## config.mk

```make
export PLATFORM = ihp-sg13g2
export DESIGN_NAME = alu_op_sequencer
export DESIGN_NICKNAME = d
export VERILOG_FILES = /design/src/rtl/alu_op_sequencer_pkg.sv /design/src/rtl/alu_op_sequencer.sv
export SDC_FILE = /design/constraint.sdc
export NUM_CORES = 1
export LEC_CHECK = 0
export BUFFER_PORTS_ARGS = -buffer_cell sg13g2_buf_4
export CAP_MARGIN = 30
export CORE_MARGIN = 35
export CORE_UTILIZATION = 45
export DETAILED_ROUTE_END_ITERATION = 16
export PLACE_DENSITY_LB_ADDON = 0.3
export SYNTH_ARGS = -nofsm -noshare
export SYNTH_HDL_FRONTEND = slang
export SYNTH_SLANG_ARGS = --single-unit
```

## constraint.sdc

```tcl
create_clock -name clk -period 1 [get_ports clk]
set_clock_uncertainty 0.1 [all_clocks]
set_input_delay 0.05 -clock clk [delete_from_list [all_inputs] [get_ports clk]]
set_output_delay 0.05 -clock clk [all_outputs]
set_load 0.01 [all_outputs]
```

## src/rtl/alu_op_sequencer_pkg.sv

```systemverilog
// Shared types and defaults for the ALU operation sequencer.
// Holds the FSM state encoding and default operand, selector and counter widths.
package alu_op_sequencer_pkg;

    localparam int DATA_W_DEF = 8;
    localparam int SEL_W_DEF  = 3;
    localparam int CNT_W_DEF  = 8;

    localparam logic [2:0] ST_GET_A  = 3'd0;
    localparam logic [2:0] ST_GET_B  = 3'd1;
    localparam logic [2:0] ST_GET_OP = 3'd2;
    localparam logic [2:0] ST_EXEC   = 3'd3;
    localparam logic [2:0] ST_RESP   = 3'd4;

    typedef enum logic [2:0] {
        GET_A  = ST_GET_A,
        GET_B  = ST_GET_B,
        GET_OP = ST_GET_OP,
        EXEC   = ST_EXEC,
        RESP   = ST_RESP
    } seq_state_t;

endpackage

```

## src/rtl/alu_op_sequencer.sv

```systemverilog
// Collects A, B and opcode bytes, drives the external ALU and returns the registered result.
// Latency: 2 cycles from the opcode handshake to res_valid; input stalls (in_ready=0) in EXEC/RESP.
// Backpressure: the result is held with res_valid until res_ready; abort drops any partial command.
module alu_op_sequencer
    import alu_op_sequencer_pkg::*;
#(
    parameter int DATA_W = DATA_W_DEF,
    parameter int SEL_W  = SEL_W_DEF,
    parameter int CNT_W  = CNT_W_DEF
) (
    input  logic              clk,
    input  logic              rst,
    input  logic              in_valid,
    output logic              in_ready,
    input  logic [DATA_W-1:0] in_data,
    input  logic              abort,
    output logic [DATA_W-1:0] alu_a,
    output logic [DATA_W-1:0] alu_b,
    output logic [SEL_W-1:0]  alu_sel,
    input  logic [DATA_W-1:0] alu_out,
    input  logic              alu_zero,
    output logic              res_valid,
    input  logic              res_ready,
    output logic [DATA_W-1:0] res_data,
    output logic              res_zero,
    output logic              res_err,
    output logic [CNT_W-1:0]  op_count
);

    seq_state_t state, state_nxt;

    logic collecting;
    logic ld_a, ld_b, ld_op, cap_res, res_take;

    always_ff @(posedge clk or posedge rst) begin
        if (rst) begin
            state <= GET_A;
        end else begin
            state <= state_nxt;
        end
    end

    always_comb begin
        state_nxt  = state;
        collecting = 1'b0;
        res_valid  = 1'b0;
        case (state)
            GET_A: begin
                collecting = 1'b1;
                if (in_valid) state_nxt = GET_B;
            end
            GET_B: begin
                collecting = 1'b1;
                if (abort)         state_nxt = GET_A;
                else if (in_valid) state_nxt = GET_OP;
            end
            GET_OP: begin
                collecting = 1'b1;
                if (abort)         state_nxt = GET_A;
                else if (in_valid) state_nxt = EXEC;
            end
            EXEC: begin
                state_nxt = abort ? GET_A : RESP;
            end
            RESP: begin
                res_valid = 1'b1;
                if (abort || res_ready) state_nxt = GET_A;
            end
            default: state_nxt = GET_A;
        endcase
    end

    // An aborted byte is refused rather than silently swallowed; abort is ignored in GET_A.
    assign in_ready = collecting && !(abort && state != GET_A);

    assign ld_a     = (state == GET_A)  && in_valid;
    assign ld_b     = (state == GET_B)  && in_valid && !abort;
    assign ld_op    = (state == GET_OP) && in_valid && !abort;
    assign cap_res  = (state == EXEC)   && !abort;
    assign res_take = (state == RESP)   && res_ready && !abort;

    always_ff @(posedge clk or posedge rst) begin
        if (rst) begin
            alu_a    <= '0;
            alu_b    <= '0;
            alu_sel  <= '0;
            res_err  <= 1'b0;
            res_data <= '0;
            res_zero <= 1'b0;
            op_count <= '0;
        end else begin
            if (ld_a) alu_a <= in_data;
            if (ld_b) alu_b <= in_data;
            if (ld_op) begin
                alu_sel <= in_data[SEL_W-1:0];
                res_err <= |in_data[DATA_W-1:SEL_W];
            end
            if (cap_res) begin
                res_data <= alu_out;
                res_zero <= alu_zero;
            end
            if (res_take) op_count <= op_count + 1'b1;
        end
    end

endmodule

```

==> key figures, run 1 <==
Detailed routing
  • Total Wirelength: 7570 microns
  • Post-route ant nets: 0
  • Routed vias: 1337
  • DRC errors left: 0
  • WL Metal4: 44 microns
  • WL Metal2: 4120 microns
  • Via-per-instance ratio: 5.46
  • Routed length per instance: 30.9 microns
  • WL Metal3: 3400 microns
  • Initial drt markers: 82
  • Drt first pass iters: 4

Place
  • GP Congestion: 0.588
  • Port Buffers: 60
  • Placed cell count: 197
  • Hpwl dp: 5690 microns

STA
  • Slew Limit Fails: 0
  • Max frequency: 972 MHz
  • Part of the cycle the worst path needs: 103%
  • Slew HR: 90.8%
  • Setup WS post-layout: -28.6 ps
  • Hold Slack: 86.5 ps
  • Unrepaired setup endpoints after global routing: true
  • Sum of negative setup slack: -96.9 ps
  • Crit path time final: 1030 ps
  • # setup viols final: 6
  • Worst-margin pin slew: 230 ps
  • Pins over their fanout limit: 0
  • Final Hold Vio Count: 0

Worst hold path
  • Hold path depth: 4
  • Min-Delay Path Class: in2reg

Cells and area
  • Area Overhead vs Synth: 58.2%
  • Ant. Diodes: 0
  • Share of cells above drive strength 1: 40.0%
  • Core Util, Final: 73.8%
  • Final Non-Filler Cells: 245
  • Fillers: 255
  • Layout Nets: 262

Die
  • Top Ports: 61
  • CORE AREA: 6520 sq um
  • Starting Density: 46.6%
  • Die Area: 23200 sq um
  • Cell row count: 21
  • Die height: 152 microns
  • Die Span X: 152 microns
  • # Taps: 0

Clocking
  • Clk sinks: 40
  • Clock Tree Root: buf_4
  • CTS tree: built
  • CTS Buffer Depth: 2
  • Inserted Clock Buffers: 9
  • Clk slew on worst S/H paths: 50 ps
  • Worst skew pair latency: 230 ps
  • H-tree Lvls: 3

Yosys
  • Cell Area, Synth: 3040 sq um
  • #FFs+latches synth: 40
  • Post-synth top area cell: dfrbpq_1
  • XOR/XNOR Fraction of Synth Area: 3.82%
  • Syn avg cell area: 24.7 sq um
  • Top FF cell, synth: dfrbpq_1
  • Simple-gate area share of the yosys netlist: 10.4%
  • Yosys warns: 1
  • Most frequent cell after synthesis: dfrbpq_1
  • Netlist cell types: 21
  • Synthesized Nets: 145
  • Synth top area share: 64.5%
  • Synth Instances: 123
  • Post-synthesis compound-gate area fraction: 1.01%
  • Mux contribution to synthesized area: 17.9%
  • Post-synthesis sequential area ratio: 64.5%
  • Post-synth top cells: dfrbpq_1, mux2_1, nor3_1, xor2_1
  • Top cells by area, synth: dfrbpq_1, mux2_1, xor2_1, nor4_1, nor3_1
  • Largest family of logic cells by synthesized area: multiplexers

Worst setup path
  • CP required: 1010 ps
  • WP buf/inv: 2
  • Crit path max-delay cell type: dfrbpq_2
  • Startpoint types: register
  • Maximum fanout along the worst path: 6
  • Max incr delay on CP: 200 ps
  • Cell-by-cell trace of the critical path: buf_8 > nand2_2 > nor3_2 > buf_2 > mux2_1
  • Crit path DAT: 1040 ps
  • CP Depth: 5
  • Setup CP Type: reg2reg
  • R2R cell count: 5
  • CP Capture Type: register
  • CP delay by family, top: buffers and inverters

GRT
  • GR Overflow Total: 0
  • GRT Resource Usage Total: 4.34%
  • Initial antenna violation count: 0
  • Number of global-route vias before repair: 1456
  • Metal2 capacity usage during global routing: 10.5%
  • Metal3 Usage GRT: 7.24%
  • First-pass GRT wire length: 11100 microns
  • GR peak layer: Metal2
  • Largest net degree at the start of global routing: 9
  • Grt Metal4 use: 0%

Run status
  • Failing checks: setup timing
  • Status: finished with violations

Power
  • Lkg Pwr: 0.157 uW
  • Max VDD drop: 0.00983 V
  • Power density of the placed cells: 1060 nW/um^2

Job
  • Max-cap violations: 0
-- metrics by stage --
stage	setup WS, ps	instance area [sq um]	total power, uW
6_report	-28.6	4810	5080
5_1_grt	-61.0	4810	5320
4_1_cts	-29.7	4640	5110
3_5_place_dp	-113	4030	4260
3_3_place_gp	-39.5	4030	4230
2_1_floorplan	-52.7	3040	3420
-- flip-flops by register name, summed over array words and instances, names as in the netlist --
register / flops
state: 3
res_err: 1
op_count: 8
alu_sel: 3
res_zero: 1
alu_a: 8
res_data: 8
alu_b: 8
-- cell type report --
class,instances,area (sq um),share of cell area [%]
Timing Repair Buffer,111,1540,32.1
Sequential cell,40,1960,40.8
Multi-Input combinational cell,74,1100,22.8
Clock buffer,16,181,3.77
Inverter,4,23.6,0.491
-- path summary, 6_finish.rpt --
kind	start	end	slack (ps)
worst min-delay path	abort	res_data[7]	90
min in group asynchronous	rst	res_data[4]	350
worst max-delay path	state[0]	res_data[0]	-30
worst min register to register	op_count[7]	op_count[7]	190
max in group asynchronous	rst	op_count[6]	150
worst max register to register	state[0]	res_data[0]	-30
-- where the power goes --
part	internal [uW]	switching [uW]
Combinational	840	457
Sequential	2810	189
Clock	408	369
-- what timing repair did --
item	CTS	global route
endpoints found under the hold margin	32	0
resized for setup	8	15
setup buffers	4	8
hold buffers	21	0
pin swaps	4	9
endpoints found under the setup margin	31	28
-- cell families after synthesis --
logic type | count (synthesis)
compound gates | 3
xor+xnor | 8
flops | 40
buf+inv | 9
mux | 30
simple gates | 33
-- metal layers --
metal,share of wire (%),up-vias
Metal1,-,704
Metal2,54,616
Metal3,45,17
Metal4,0.58,0
Metal5,0,-
-- worst register-to-register path, stage by stage (launching register included) --
cell and delay (ps):
dfrbpq_2 200, buf_8 80, nand2_2 70, nor3_2 150, buf_2 140, mux2_1 170
-- layout by cell type, fill, tap and decap left out, types with 2 or more instances in the layout --
| cell type | n |
|---|---|
| buf_2 | 5 |
| dlygate4sd3_1 | 21 |
| nor3_2 | 6 |
| nor4_2 | 4 |
| mux2_1 | 30 |
| dfrbpq_2 | 2 |
| nor2_1 | 3 |
| nand3b_1 | 4 |
| buf_4 | 72 |
| inv_1 | 3 |
| dfrbpq_1 | 38 |
| xor2_1 | 6 |
| a21oi_1 | 2 |
| buf_1 | 24 |
| xnor2_1 | 2 |
| nand3_1 | 2 |
| buf_8 | 5 |
| nand2_1 | 4 |
| nand2b_1 | 2 |
No activity file was read; power rests on OpenSTA's default activity.
==> inputs of run 2 (changes only) <==
--- a/config.mk
+++ b/config.mk
@@ -10,7 +10,8 @@
 export CORE_MARGIN = 35
 export CORE_UTILIZATION = 45
 export DETAILED_ROUTE_END_ITERATION = 16
-export PLACE_DENSITY_LB_ADDON = 0.3
+export PLACE_DENSITY = 0.76
 export SYNTH_ARGS = -nofsm -noshare
 export SYNTH_HDL_FRONTEND = slang
 export SYNTH_SLANG_ARGS = --single-unit
+export TNS_END_PERCENT = 30
==> key figures, run 2 (synthesized netlist as in run 1, its figures left out) <==
Cells and area
  • Area taken by multi-input logic gates: 1040 sq um
  • Share of cells above drive strength 1: 37.7%
  • FF/Latch Area: 1970 sq um
  • Core Util, Final: 71.5%
  • Most common cell after layout, fill and taps aside: buf_4
  • Final Non-Filler Cells: 239
  • Ant. Diodes: 0
  • Most frequent cells in the layout: buf_4, dfrbpq_1, mux2_1
  • Layout Nets: 256
  • Fillers: 258
  • Area Overhead vs Synth: 53.2%

GRT
  • Largest net degree at the start of global routing: 9
  • GRT Resource Usage Total: 4.44%
  • Initial antenna violation count: 0
  • Number of global-route vias before repair: 1409
  • First-pass GRT wire length: 11300 microns
  • GR Overflow Total: 0

Power
  • Power, Total: 5080 uW
  • Lkg Pwr: 0.164 uW
  • Power density of the placed cells: 1090 nW/um^2
  • Max VDD drop: 0.00763 V

STA
  • Slew Limit Fails: 0
  • Pins over their fanout limit: 0
  • Final Hold Vio Count: 0
  • Sum of negative setup slack: -4.22 ps
  • Crit path time final: 1000 ps
  • Worst-margin pin slew: 234 ps
  • Slew HR: 90.7%
  • Max frequency: 996 MHz
  • # setup viols final: 2
  • Part of the cycle the worst path needs: 100%
  • Setup WS post-layout: -3.85 ps
  • Unrepaired setup endpoints after global routing: true

Place
  • Port Buffers: 60
  • Pre-CTS setup slack: -68.4 ps
  • GP Congestion: 0.553
  • Hpwl dp: 5950 microns
  • Placed cell count: 201

Worst setup path
  • CP delay by family, top: simple AND/OR/NAND/NOR gates
  • Startpoint types: register
  • CP Capture Type: register
  • WP buf/inv: 1
  • Max incr delay on CP: 210 ps
  • Critical path origin: state[1]
  • Crit path DAT: 1010 ps
  • Setup CP Type: reg2reg
  • Reg2Reg Setup Slack: -4 ps
  • Maximum fanout along the worst path: 8
  • Worst r2r src: state[1]
  • Crit path max-delay cell type: dfrbpq_2
  • Cell-by-cell trace of the critical path: or2_2 > nor3_2 > buf_8 > mux2_1
  • CP required: 1010 ps

Clocking
  • CTS Buffer Depth: 2
  • Worst skew pair latency: 220 ps
  • H-tree Lvls: 3
  • Clk sinks: 40
  • CTS tree: built
  • Clk slew on worst S/H paths: 40 ps
  • Clock Tree Root: buf_4
  • Inserted Clock Buffers: 9

Detailed routing
  • Total Wirelength: 7740 microns
  • Initial drt markers: 62
  • WL Metal2: 4170 microns
  • WL Metal4: 133 microns
  • Drt first pass iters: 4
  • DRC errors left: 0
  • Routed vias: 1374
  • Post-route ant nets: 0
  • WL Metal3: 3430 microns
  • Routed length per instance: 32.4 microns
  • Top routing layer in use: Metal4
  • Via-per-instance ratio: 5.75

Die
  • Top Ports: 61
  • CORE AREA: 6520 sq um
  • Die height: 152 microns
  • Die Span X: 152 microns
  • Starting Density: 46.6%
  • Die Area: 23200 sq um
  • # Taps: 0
  • Cell row count: 21

Job
  • Max-cap violations: 0

Run status
  • Status: finished with violations
  • Failing checks: setup timing

Worst hold path
  • Min-Delay Path Class: in2reg
  • Hold_sp: abort
run 2: worst paths after layout:
| kind | endpoint | depth (start not counted) |
|---|---|---|
| worst max-delay path | alu_b[0] | 4 |
| worst min-delay path | state[0] | 4 |
| worst max register to register | alu_b[0] | 4 |
| worst min register to register | op_count[7] | 1 |
| max in group asynchronous | op_count[4] | 3 |
| min in group asynchronous | alu_b[0] | 3 |
run 2: layer usage:
| layer | global-route usage, % | vias up |
|---|---|---|
| Metal5 | 0 | - |
| Metal4 | 0 | 0 |
| Metal3 | 7.06 | 25 |
| Metal2 | 11.1 | 652 |
| Metal1 | - | 697 |
run 2: layout make-up:
| type | instances | area share, % |
|---|---|---|
| clock buffers | 16 | 3.90 |
| inverters | 4 | 0.507 |
| multi-input cells | 74 | 22.3 |
| flip-flops and latches | 40 | 42.2 |
| repair buffers | 105 | 31.1 |
run 2: what timing repair did:
item	CTS	global route
hold buffers	20	0
resized for setup	4	5
pin swaps	1	1
hold endpoints to repair	31	0
endpoints found under the setup margin	25	28
setup buffers	1	1
run 2: where the power goes:
group	internal, uW	switching [uW]
logic	828	473
registers	2810	191
clock network	409	370
total	4050	1030
run 2: tightest hold or removal path, delay by kind of cell:
kind,cells,cell delay [ps]
AND/OR/NAND/NOR,2,110
AO/OA/AOI/OAI,1,60
buffers and inverters,1,80
run 2: metrics by stage:
stage / area (sq um) / hold WS (ps)
6_report: 4660 / 17.3
5_1_grt: 4660 / 32.9
4_1_cts: 4620 / 4.59
3_5_place_dp: 4090 / 115
3_3_place_gp: 4090 / 114
2_1_floorplan: 3040 / 8.13
==> inputs of run 3 (changes only) <==
--- a/config.mk
+++ b/config.mk
@@ -7,10 +7,9 @@
 export LEC_CHECK = 0
 export BUFFER_PORTS_ARGS = -buffer_cell sg13g2_buf_4
 export CAP_MARGIN = 30
-export CORE_MARGIN = 35
 export CORE_UTILIZATION = 45
 export DETAILED_ROUTE_END_ITERATION = 16
-export PLACE_DENSITY = 0.76
+export PLACE_DENSITY = 0.78
 export SYNTH_ARGS = -nofsm -noshare
 export SYNTH_HDL_FRONTEND = slang
 export SYNTH_SLANG_ARGS = --single-unit
==> constraint.sdc (replaced) <==
create_clock -name clk -period 0.9 [get_ports clk]
set_clock_uncertainty 0.1 [all_clocks]
set_input_delay 0.045 -clock clk [delete_from_list [all_inputs] [get_ports clk]]
set_output_delay 0.045 -clock clk [all_outputs]
set_load 0.01 [all_outputs]
==> key figures, run 3 (synthesized netlist as in run 1, its figures left out) <==
Run status
  • Status: finished with violations
  • Failing checks: setup timing

STA
  • Max frequency: 974 MHz
  • Final Hold Vio Count: 0
  • Pins over their fanout limit: 0
  • Worst-margin pin slew: 245 ps
  • # setup viols final: 40
  • Hold Slack: 72.8 ps
  • Slew HR: 90.2%
  • Setup WS post-layout: -126 ps
  • Part of the cycle the worst path needs: 114%
  • Unrepaired setup endpoints after global routing: true
  • Crit path time final: 1030 ps
  • Slew Limit Fails: 0

Worst setup path
  • WP buf/inv: 2
  • Crit path DAT: 1020 ps
  • Maximum fanout along the worst path: 7
  • Reg2Reg Setup Slack: -130 ps
  • CP required: 890 ps
  • Max incr delay on CP: 220 ps
  • Worst r2r src: state[0]
  • Reg2reg end: op_count[1]
  • Crit path max-delay cell type: dfrbpq_2
  • Setup CP Type: reg2reg
  • Cell-by-cell trace of the critical path: nand3b_1 > buf_4 > buf_1 > nor3_1 > xor2_1
  • CP delay by family, top: simple AND/OR/NAND/NOR gates
  • CP Capture Type: register
  • Startpoint types: register
  • R2R cell count: 5

Detailed routing
  • WL Metal4: 98 microns
  • Initial drt markers: 121
  • Drt first pass iters: 4
  • DRC errors left: 0
  • Via-per-instance ratio: 5.38
  • Routed length per instance: 28.1 microns
  • Post-route ant nets: 0
  • Total Wirelength: 7000 microns
  • WL Metal3: 2790 microns
  • Routed vias: 1340
  • WL Metal2: 4100 microns

Worst hold path
  • Hold Path Sink: op_count[5]
  • Min-Delay Path Class: in2reg
  • Hold path depth: 5
  • Hold_sp: res_ready

Clocking
  • Inserted Clock Buffers: 9
  • Clock Tree Root: buf_4
  • CTS tree: built
  • CTS Buffer Depth: 2
  • Worst skew pair latency: 220 ps
  • Clk sinks: 40
  • H-tree Lvls: 3
  • Clk slew on worst S/H paths: 40 ps

Job
  • Max-cap violations: 0

Die
  • Die height: 117 microns
  • # Taps: 0
  • Die Area: 13700 sq um
  • Die Span X: 117 microns
  • Starting Density: 46.9%
  • Cell row count: 21
  • CORE AREA: 6480 sq um
  • Top Ports: 61

Power
  • Power, Total: 5630 uW
  • Lkg Pwr: 0.156 uW
  • Max VDD drop: 0.00726 V
  • Power density of the placed cells: 1170 nW/um^2

Cells and area
  • Layout Nets: 266
  • Area Overhead vs Synth: 58.1%
  • Share of cells above drive strength 1: 38.6%
  • Ant. Diodes: 0
  • Fillers: 239
  • Core Util, Final: 74.2%
  • Most frequent cells in the layout: buf_4, dfrbpq_1, mux2_1
  • Most common cell after layout, fill and taps aside: buf_4

GRT
  • First-pass GRT wire length: 10500 microns
  • Number of global-route vias before repair: 1460
  • Largest net degree at the start of global routing: 9
  • Initial antenna violation count: 0
  • GRT Resource Usage Total: 7.03%
  • GR Overflow Total: 0

Place
  • Hpwl dp: 4980 microns
  • Port Buffers: 60
  • GP Congestion: 0.516
## run 3: cell count changes in the layout (fill, tap and decap cells not counted), moves of 2 or more
cell and delta:
buf_1 +8, buf_2 -3, buf_4 +3, dfrbpq_1 -2
dfrbpq_2 +2, nor4_1 -3, nor4_2 +3
## run 3: worst min-delay path, delay by kind of cell
family                 cells  cell delay (ps)
buffers and inverters      2              170
XOR/XNOR                   1               50
AND/OR/NAND/NOR            2               90
## run 3: final cells by class
class | count | area, sq um | area share, %
inverter | 4 | 23.6 | 0.491
sequential | 40 | 1970 | 41.0
timing repair buffer | 115 | 1560 | 32.5
multi-input combinational | 74 | 1070 | 22.3
clock buffer | 16 | 181 | 3.78
## run 3: how the worst max path moves through the flow
stage / depth (start not counted) / startpoint / slack [ps] / endpoint
after floorplan: 4 / state[1] / -150 / alu_b[0]
after global placement: 4 / state[1] / -60 / op_count[7]
after detailed placement: 4 / state[1] / -140 / op_count[4]
after CTS: 4 / state[0] / -70 / op_count[4]
after global routing: 5 / state[0] / -160 / op_count[1]
final: 5 / state[0] / -130 / op_count[1]
## run 3: layer usage
metal	vias up	global-route usage, %	share of wire [%]
Metal2	615	19.3	59
Metal1	713	-	-
Metal5	-	0	0
Metal4	0	0	1.4
Metal3	12	10.1	40
## run 3: report_power, final
part           internal, uW  switching [uW]
combinational           933             498
clock                   454             404
sequential             3130             215
## run 3: stage by stage
step | cell area, sq um | std cells | setup WS, ps | TNS (ps)
after floorplan | 3040 | 123 | -153 | -2930
after global placement | 4110 | 204 | -64.7 | -1140
after detailed placement | 4130 | 206 | -138 | -2070
after CTS | 4720 | 245 | -72.5 | -1970
after global routing | 4810 | 249 | -162 | -3700
final | 4810 | 249 | -126 | -2000
## run 3: timing repair
item / 4_1_cts / 5_1_grt
setup endpoints to repair: 38 / 40
hold buffers: 21 / 0
setup buffers: 2 / 4
hold endpoints to repair: 32 / 0
cloned: 0 / 0
pin swaps: 8 / 6
resized for setup: 5 / 13
